<file path="config.mk">
export PLATFORM = ihp-sg13g2
export DESIGN_NAME = rx_engine
export DESIGN_NICKNAME = d
export VERILOG_FILES = /design/src/rtl/uart_pkg.sv /design/src/rtl/bit_sync.sv /design/src/rtl/rx_engine.sv
export SDC_FILE = /design/constraint.sdc
export NUM_CORES = 1
export LEC_CHECK = 0
export BUFFER_PORTS_ARGS = -buffer_cell sg13g2_buf_2
export CAP_MARGIN = 15
export CORE_ASPECT_RATIO = 0.5
export CORE_MARGIN = 20
export CORE_UTILIZATION = 25
export CTS_CLUSTER_DIAMETER = 200
export DETAILED_ROUTE_END_ITERATION = 10
export GPL_TIMING_DRIVEN = 0
export PLACE_DENSITY_LB_ADDON = 0.05
export SYNTH_ARGS = -nofsm -noshare
export SYNTH_HDL_FRONTEND = slang
export SYNTH_SLANG_ARGS = --single-unit
</file>
<file path="constraint.sdc">
create_clock -name clk_i -period 2 [get_ports clk_i]
set_input_delay 0 -clock clk_i [delete_from_list [all_inputs] [get_ports clk_i]]
set_output_delay 0 -clock clk_i [all_outputs]
set_load 0.02 [all_outputs]
</file>
<file path="src/rtl/uart_pkg.sv">
// Shared UART types, constants and the bit-vote helper.
// Latency: none (types and a combinational function only).
// Backpressure: none.
package uart_pkg;

    typedef enum logic [1:0] {
        IDLE,
        START,
        DATA,
        STOP
    } rx_state_t;

    localparam int UART_DATA_BITS = 8;

    // 2-of-3 majority used to resolve each oversampled bit.
    function automatic logic maj3(input logic a, input logic b, input logic c);
        return (a & b) | (a & c) | (b & c);
    endfunction

endpackage

</file>
<file path="src/rtl/bit_sync.sv">
// Two-flop synchronizer for an asynchronous single-bit input, with a selectable reset value.
// Latency: 2 clk cycles from d to q.
// Backpressure: none; samples every cycle.
// Ports: clk, rst_n (async active-low), d (async input), q (synchronized output).
module bit_sync #(
    parameter logic RST_VAL = 1'b1
) (
    input  logic clk,
    input  logic rst_n,
    input  logic d,
    output logic q
);

    logic meta;

    always_ff @(posedge clk or negedge rst_n) begin
        if (!rst_n) begin
            meta <= RST_VAL;
            q    <= RST_VAL;
        end else begin
            meta <= d;
            q    <= meta;
        end
    end

endmodule

</file>
<file path="src/rtl/rx_engine.sv">
// UART 8N1 receive engine: oversampled start detect, 3-sample majority per bit, writes good bytes to the RX FIFO.
// Latency: write strobe 9*OSR + OSR/2 + 1 ticks after the start-detect tick, plus 1 clk (and 2 clk of line sync).
// Backpressure: none on the line; a good byte arriving while the FIFO is full is dropped and flagged as overrun.
// Ports: clk_i, reset_n_i (async active-low), osr_tick_i (oversample strobe), rx_en_i (start-detect enable),
//        rx_i (serial line), rx_fifo_full_i -> rx_fifo_wen_o / rx_fifo_data_o (FIFO write side),
//        rx_busy_o (not IDLE), frame_err_o / overrun_err_o (single-cycle error pulses).
module rx_engine
    import uart_pkg::*;
#(
    parameter int OSR = 16
) (
    input  logic       clk_i,
    input  logic       reset_n_i,
    input  logic       osr_tick_i,
    input  logic       rx_en_i,
    input  logic       rx_i,
    input  logic       rx_fifo_full_i,
    output logic       rx_fifo_wen_o,
    output logic [7:0] rx_fifo_data_o,
    output logic       rx_busy_o,
    output logic       frame_err_o,
    output logic       overrun_err_o
);

    localparam int CW = $clog2(OSR);
    localparam logic [CW-1:0] VOTE_A   = CW'(OSR / 2 - 1);
    localparam logic [CW-1:0] VOTE_B   = CW'(OSR / 2);
    localparam logic [CW-1:0] VOTE_C   = CW'(OSR / 2 + 1);
    localparam logic [CW-1:0] LAST_CNT = CW'(OSR - 1);
    localparam logic [2:0]    LAST_BIT = 3'(UART_DATA_BITS - 1);

    rx_state_t                     state;
    logic [CW-1:0]                 osr_cnt;
    logic [2:0]                    bit_cnt;
    logic [UART_DATA_BITS-1:0]     shift_r;
    logic                          rx_s;
    logic                          prev_s;
    logic                          samp_a;
    logic                          samp_b;
    logic                          vote;
    logic                          at_vote;

    bit_sync #(.RST_VAL(1'b1)) u_sync (
        .clk   (clk_i),
        .rst_n (reset_n_i),
        .d     (rx_i),
        .q     (rx_s)
    );

    // Third sample is taken live on the resolving tick.
    assign vote      = maj3(samp_a, samp_b, rx_s);
    assign at_vote   = (osr_cnt == VOTE_C);
    assign rx_busy_o = (state != IDLE);

    always_ff @(posedge clk_i or negedge reset_n_i) begin
        if (!reset_n_i) begin
            state          <= IDLE;
            osr_cnt        <= '0;
            bit_cnt        <= '0;
            shift_r        <= '0;
            prev_s         <= 1'b1;
            samp_a         <= 1'b1;
            samp_b         <= 1'b1;
            rx_fifo_wen_o  <= 1'b0;
            rx_fifo_data_o <= '0;
            frame_err_o    <= 1'b0;
            overrun_err_o  <= 1'b0;
        end else begin
            rx_fifo_wen_o <= 1'b0;
            frame_err_o   <= 1'b0;
            overrun_err_o <= 1'b0;

            if (osr_tick_i) begin
                prev_s <= rx_s;
                if (state != IDLE) begin
                    osr_cnt <= (osr_cnt == LAST_CNT) ? '0 : osr_cnt + 1'b1;
                end
                if (osr_cnt == VOTE_A) samp_a <= rx_s;
                if (osr_cnt == VOTE_B) samp_b <= rx_s;

                case (state)
                    IDLE: begin
                        // Detection tick is count 0 of the start window, so the
                        // first tick spent in START already sees count 1.
                        if (rx_en_i && prev_s && !rx_s) begin
                            state   <= START;
                            osr_cnt <= CW'(1);
                        end
                    end
                    START: begin
                        if (at_vote && vote) begin
                            state <= IDLE;       // glitch, not a real start bit
                        end else if (osr_cnt == LAST_CNT) begin
                            state   <= DATA;
                            bit_cnt <= '0;
                        end
                    end
                    DATA: begin
                        if (at_vote) shift_r <= {vote, shift_r[UART_DATA_BITS-1:1]};
                        if (osr_cnt == LAST_CNT) begin
                            if (bit_cnt == LAST_BIT) state <= STOP;
                            else                     bit_cnt <= bit_cnt + 1'b1;
                        end
                    end
                    STOP: begin
                        // Leave mid stop bit so a following start edge is not missed.
                        if (at_vote) begin
                            state <= IDLE;
                            if (!vote) begin
                                frame_err_o <= 1'b1;
                                prev_s      <= 1'b0;   // line must go high before the next start
                            end else if (rx_fifo_full_i) begin
                                overrun_err_o <= 1'b1;
                            end else begin
                                rx_fifo_wen_o  <= 1'b1;
                                rx_fifo_data_o <= shift_r;
                            end
                        end
                    end
                    default: state <= IDLE;
                endcase
            end
        end
    end

endmodule

</file>
==> summary.txt, run 1 <==
Synth
  – Seq/Total Area, Yosys: 61.0%
  – Synth Instances: around 120
  – Synth area leaders: dfrbpq_1 61%, mux2_1 13%, a21o_1 2.4%, nor3_1 2.4%, a21oi_1 2.1%
  – Yosys top cell by area: dfrbpq_1
  – Synth top area share: approximately 61%
  – Seq cells post-synth: 33
  – Synth cell count leaders: 33 x dfrbpq_1, 19 x mux2_1, 7 x nor3_1
  – Distinct cells, synth: 25
  – Synth Flop Type: dfrbpq_1
  – Count leader, synth: dfrbpq_1
  – Avg Cell Area, Syn: approximately 22 um^2
  – Syn Std Cell Area: 2650 um^2
  – Post-Syn Nets: around 130
  – YS warnings: 1

STA
  – FMAX: 798 MHz
  – Final Hold Viols: 0
  – Minimum clock period: between 1 and 1.5 ns
  – RSZ-0062 raised after global routing: false
  – Max-slew headroom: between 80% and 90%
  – Setup WS post-layout: 0.747 ns
  – Slew @ Worst Pin: 0.304 ns
  – Worst clock skew: roughly 0.0024 ns
  – Final setup viols: 0
  – Period utilization: a little over three fifths
  – Max-fanout violation count: 0
  – WHS: approximately 0.088 ns
  – Final setup TNS: 0 ns
  – Fin. max-slew vios: 0

Floorplanning
  – I/O pin count: 18
  – CORE AREA: ~9900 um^2
  – Chip height: about 110 um
  – Starting Density: between 20% and 30%
  – Rows: 18
  – Die ar.: between 20000 and 25000 um^2
  – Tapcells inserted: 0
  – Die width: approximately 190 um

Cells and area
  – Layout Cells excl Fill: approximately 160
  – Layout area overhead: 18.1%
  – Total Nets Final: about 160
  – Fill cells: between 600 and 700
  – Share of cells above drive strength 1: 21.0%
  – Fin util: a little under a third
  – Ant. Diodes: 0

Worst setup path
  – Worst path slowest cell: dfrbpq_1
  – Critical path depth: 7
  – Crit path max-delay family: buffers and inverters
  – Crit path cell chain: buf_8, buf_1, inv_2, nor4_2, nand4_1, buf_4, mux2_1
  – CP Buf/Inv Count: 4
  – Crit path launch: state[1]
  – Crit start category: flop
  – CP arrival: 1.30 ns
  – CP Max Fanout: 8
  – Reg-to-Reg Start: state[1]
  – CP Capture Type: flop
  – R2r worst-path depth: 7
  – Worst reg-to-reg setup slack: around 0.75 ns
  – Max incr delay on CP: approximately 0.19 ns
  – Critical path class: flop to flop
  – Worst EP required: roughly 2.1 ns

Clock network
  – Postcts setup bufs: 0
  – Worst-path clk slew: approximately 0.030 ns
  – CTS root buffer: buf_8
  – Num CTS Buffers: 9
  – CTS sink cnt: 33
  – Clock Latency Late Sink: 0.17 ns
  – CTS tree: done
  – H-tree levels: 3
  – Clk buf depth: 2

Pwr
  – Pwr/cell area: 582 nW/um^2
  – Leak Pwr: roughly 440 nW
  – Max VDD drop: between 3000 and 4000 uV

Detailed routing
  – Vias: a little over 1000
  – Post-DRT Antenna Nets: 0
  – DR pass1 iterations: 3
  – Max layer used: Metal4
  – DRT iter0 DRCs: 35
  – Remaining DRCs: 0
  – DR vias/cell: 6.21
  – Metal4 WL: 19 um
  – Routed WL: about 4.3 mm
  – Metal2 wire length: approximately 2.1 mm
  – Wire length on Metal3: roughly 2.2 mm
  – Routed length per instance: 26.6 um

GRT
  – First-pass GRT wire length: 6.90 mm
  – Antenna violations before repair: 0
  – Total track usage: under 10%
  – Congestion Overflow GR: 0
  – Largest net degree at the start of global routing: 9
  – Vias in the first global route: ~1100

Placed design
  – Place WS: 0.768 ns
  – Post-DP HPWL: between 3 and 4 mm
  – Routability congestion estimate: approximately 0.47
  – Number of buffers added on ports: 17
  – Placed cell count: about 140

Hold path
  – Hold depth: 3
  – Hold_sp: osr_tick_i
  – Hold Crit Class: primary input to flop

Status
  – Status: finished, final reports clean

Flow run
  – Max Cap Viol: 0
layout by cell type (no fill, tap or decap), types with 3 or more instances in the layout:
master,count
dfrbpq_1,33
a21oi_1,6
mux2_1,19
a21o_1,5
buf_1,6
nor2_1,6
nand2_1,6
buf_2,17
nor4_1,3
nand4_1,4
o21ai_1,5
nand2b_1,3
nor3_1,7
buf_8,11
inv_1,13
final timing paths:
check | to
max | rx_fifo_data_o[0]
max reg2reg | rx_fifo_data_o[0]
min | prev_s
min reg2reg | u_sync.q
max in group asynchronous | bit_cnt[1]
min in group asynchronous | osr_cnt[0]
area by class of cell:
cell class | instances | area [um^2] | area share [%]
timing repair buffer | 25 | 230 | 7.36
clock inverter | 7 | 38.1 | 1.22
multi-input combinational | 78 | 933 | 29.8
inverter | 7 | 39.9 | 1.27
buffer | 3 | 61.7 | 1.97
sequential | 33 | 1620 | 51.6
clock buffer | 9 | 212 | 6.78
metal layers:
layer   vias to the layer above  global-route usage [%]
Metal4                        0                       0
Metal3                        6                    5.62
Metal5                        -                       0
Metal2                      463                    6.87
Metal1                      537                       -
through the flow:
step           instance area (um^2)  total power [W]
2_1_floorplan                  2650          0.00122
3_3_place_gp                   2810          0.00129
3_5_place_dp                   2850          0.00129
4_1_cts                        3130          0.00184
5_1_grt                        3130          0.00190
6_report                       3130          0.00182
tightest hold or removal path, delay by kind of cell:
kind	cells	cell delay, ns
buffers and inverters	1	0.09
and+or+nand+nor	2	0.13
state kept, by name, indices dropped and copies added (netlist names):
signal and flops:
overrun_err_o 1, samp_a 1, samp_b 1, rx_fifo_data_o 8, frame_err_o 1, osr_cnt 4, rx_fifo_wen_o 1, shift_r 8
u_sync.meta 1, state 2, bit_cnt 3, prev_s 1, u_sync.q 1
logic make-up after synthesis:
logic type / Yosys count / share of synthesized area (%)
AND/OR/NAND/NOR: 42 / 15.5
flip-flops: 33 / 61.0
multiplexers: 19 / 13.0
AO/OA/AOI/OAI: 17 / 6.71
buffers and inverters: 10 / 3.83
repair_timing:
item	CTS	global route
gates resized for setup	0	0
endpoints found under the hold margin	2	0
hold buffers	2	0
where the power goes:
group / internal (W) / switching (W) / total, W
Combinational: 0.000116 / 0.000130 / 0.000246
Clock: 0.000340 / 0.000193 / 0.000534
Sequential: 0.000993 / 0.0000497 / 0.00104
Total: 0.00145 / 0.000373 / 0.00182
Power figures use the tool's default switching activity.
==> run 2: changes to the inputs <==
==> constraint.sdc (replaced) <==
create_clock -name clk_i -period 1.1 [get_ports clk_i]
set_input_delay 0 -clock clk_i [delete_from_list [all_inputs] [get_ports clk_i]]
set_output_delay 0 -clock clk_i [all_outputs]
set_load 0.02 [all_outputs]
==> summary.txt, run 2 (same netlist as run 1, synthesis figures left out) <==
Floorplanning
  – Rows: 18 (unchanged)
  – I/O pin count: 18 (unchanged)
  – CORE AREA: 9900 um^2 (unchanged)
  – Starting Density: 26.8% (unchanged)
  – Die ar.: 20900 um^2 (unchanged)
  – Die width: 186 um (unchanged)
  – Tapcells inserted: 0 (unchanged)
  – Chip height: 113 um (unchanged)

Worst setup path
  – CP arrival: 1.07 ns (-0.23 ns)
  – Worst path slowest cell: dfrbpq_1
  – Worst EP required: 1.15 ns (-0.90 ns)
  – Crit start category: flop
  – R2r worst-path depth: 5 (-2)
  – Critical path class: flop to flop
  – CP Capture Type: flop
  – Max incr delay on CP: 0.21 ns (+0.02 ns)
  – CP Max Fanout: 8 (unchanged)
  – Reg-to-Reg Start: osr_cnt[3]
  – RR Endpoint: shift_r[0]
  – Worst reg-to-reg setup slack: 0.07 ns (-0.67 ns)
  – Crit path cell chain: and2_2, nand4_1, nor2_2, buf_8, mux2_1

STA
  – Period utilization: 93.2% (+31 points)
  – Minimum clock period: 1.03 ns (-0.227 ns)
  – Slew @ Worst Pin: 0.233 ns (-0.0706 ns)
  – Fin. max-slew vios: 0 (unchanged)
  – FMAX: 975 MHz (+22%)
  – Final Hold Viols: 0 (unchanged)
  – RSZ-0062 raised after global routing: true
  – Max-slew headroom: 90.7% (+2.8 points)
  – Worst clock skew: 0.00209 ns (-0.000338 ns)
  – Final setup viols: 0 (unchanged)
  – Max-fanout violation count: 0 (unchanged)

Cells and area
  – Commonest cells after routing, fill and taps aside: 31 x dfrbpq_1, 19 x mux2_1, 17 x buf_2
  – Total Nets Final: 168 (+3.1%)
  – Fin util: 32.6% (+0.92 points)
  – Largest registers: rx_fifo_data_o (8), shift_r (8), osr_cnt (4)
  – Share of cells above drive strength 1: 24.6% (+3.6 points)
  – Layout area overhead: 21.6%
  – Commonest non-fill, non-tap cell in the layout: dfrbpq_1
  – Ant. Diodes: 0 (unchanged)
  – Post-route design area: 3220 um^2 (+2.9%)

Hold path
  – Hold_sp: osr_tick_i
  – Endpoint, Worst Hold: prev_s
  – Hold depth: 3 (unchanged)
  – Hold Crit Class: primary input to flop

Detailed routing
  – Post-DRT Antenna Nets: 0 (unchanged)
  – DR pass1 iterations: 2 (-1)
  – DRT iter0 DRCs: 30 (-14%)
  – Routed length per instance: 26.1 um (-1.7%)
  – Vias: 1019 (+1.3%)
  – Remaining DRCs: 0 (unchanged)
  – Metal4 WL: 28 um (+47%)
  – Metal2 wire length: 2.15 mm (+2.8%)
  – DR vias/cell: 6.10 (-1.7%)
  – Wire length on Metal3: 2.19 mm (-0.50%)
  – Routed WL: 4.36 mm (+1.3%)

Clock network
  – Clock Latency Late Sink: 0.17 ns (about the same)
  – Num CTS Buffers: 9 (unchanged)
  – CTS sink cnt: 33 (unchanged)
  – CTS tree: done
  – Worst-path clk slew: 0.03 ns (about the same)
  – CTS root buffer: buf_8
  – Clk buf depth: 2 (unchanged)
  – H-tree levels: 3 (unchanged)

GRT
  – Vias in the first global route: 1106 (-0.72%)
  – Total track usage: 3.10% (+0.014 points)
  – Antenna violations before repair: 0 (unchanged)
  – First-pass GRT wire length: 6.93 mm (+0.42%)
  – Congestion Overflow GR: 0 (unchanged)
  – Largest net degree at the start of global routing: 9 (unchanged)

Status
  – Status: finished, final reports clean

Pwr
  – Max VDD drop: 6030 uV (+82%)
  – Leak Pwr: 437 nW (-1.0%)
  – Overall Power: 0.00338 W (+85%)
  – Pwr/cell area: 1050 nW/um^2 (+80%)

Placed design
  – Routability congestion estimate: 0.473 (unchanged)
  – Number of buffers added on ports: 17 (unchanged)
  – Post-DP HPWL: 3.19 mm (unchanged)
  – Placed cell area: 2850 um^2 (unchanged)

Flow run
  – Max Cap Viol: 0 (unchanged)
==> run 2: cell count changes in the layout (fill, tap and decap cells not counted), sizes merged <==
| cell | change |
|---|---|
| buf | +5 |
==> run 2: what timing repair did <==
item,4_1_cts,5_1_grt
pin swaps,2,4
hold endpoints to repair,2,0
hold buffers,2,0
setup endpoints to repair,21,12
gates resized for setup,4,4
setup buffers,2,3
==> run 2: where the power goes <==
part           internal [W]  total [W]  switching (W)
sequential          0.00181    0.00191      0.0000937
clock              0.000618   0.000969       0.000350
combinational      0.000254   0.000501       0.000247
total               0.00268    0.00338       0.000691
==> run 2: worst max-delay path by stage <==
stage	cells past startpoint	slack, ns	from	end
floorplan	4	0.12	osr_cnt[3]	shift_r[7]
global placement	4	-0.05	osr_cnt[3]	shift_r[0]
detailed placement	7	-0.13	state[1]	rx_fifo_data_o[6]
CTS	5	0.005	osr_cnt[0]	rx_fifo_data_o[0]
global route	4	-0.006	osr_cnt[3]	prev_s
finish	5	0.07	osr_cnt[3]	shift_r[0]
==> run 2: layer usage <==
layer   track usage [%]  part of all wire [%]  up-vias
Metal2             6.92                    49      466
Metal5                0                     0        -
Metal3             5.63                    50        7
Metal4                0                  0.64        0
Metal1                -                     -      546
==> run 2: through the flow <==
step                      setup slack (ns)  cells  setup TNS, ns  hold WS, ns
after CTS                          0.00484    164              0       0.0827
final                               0.0743    167              0       0.0894
after detailed placement            -0.132    144          -2.36        0.109
after floorplan                      0.116    121              0       0.0508
after global routing              -0.00562    167       -0.00562       0.0952
after global placement             -0.0471    138         -0.455        0.108
==> run 2: layout make-up <==
| type | count | area (um^2) |
|---|---|---|
| sequential | 33 | 1620 |
| clock buffer | 9 | 212 |
| timing repair buffer | 30 | 307 |
| fill | 640 | 6670 |
| multi-input combinational | 78 | 938 |
| clock inverter | 7 | 38.1 |
| inverter | 7 | 45.4 |
| buffer | 3 | 61.7 |
==> run 2: worst max-delay path, delay by kind of cell (launching register included) <==
| kind | cells | cell delay (ns) |
|---|---|---|
| multiplexers | 1 | 0.16 |
| flip-flops | 1 | 0.21 |
| buffers and inverters | 1 | 0.10 |
| AND/OR/NAND/NOR | 3 | 0.43 |
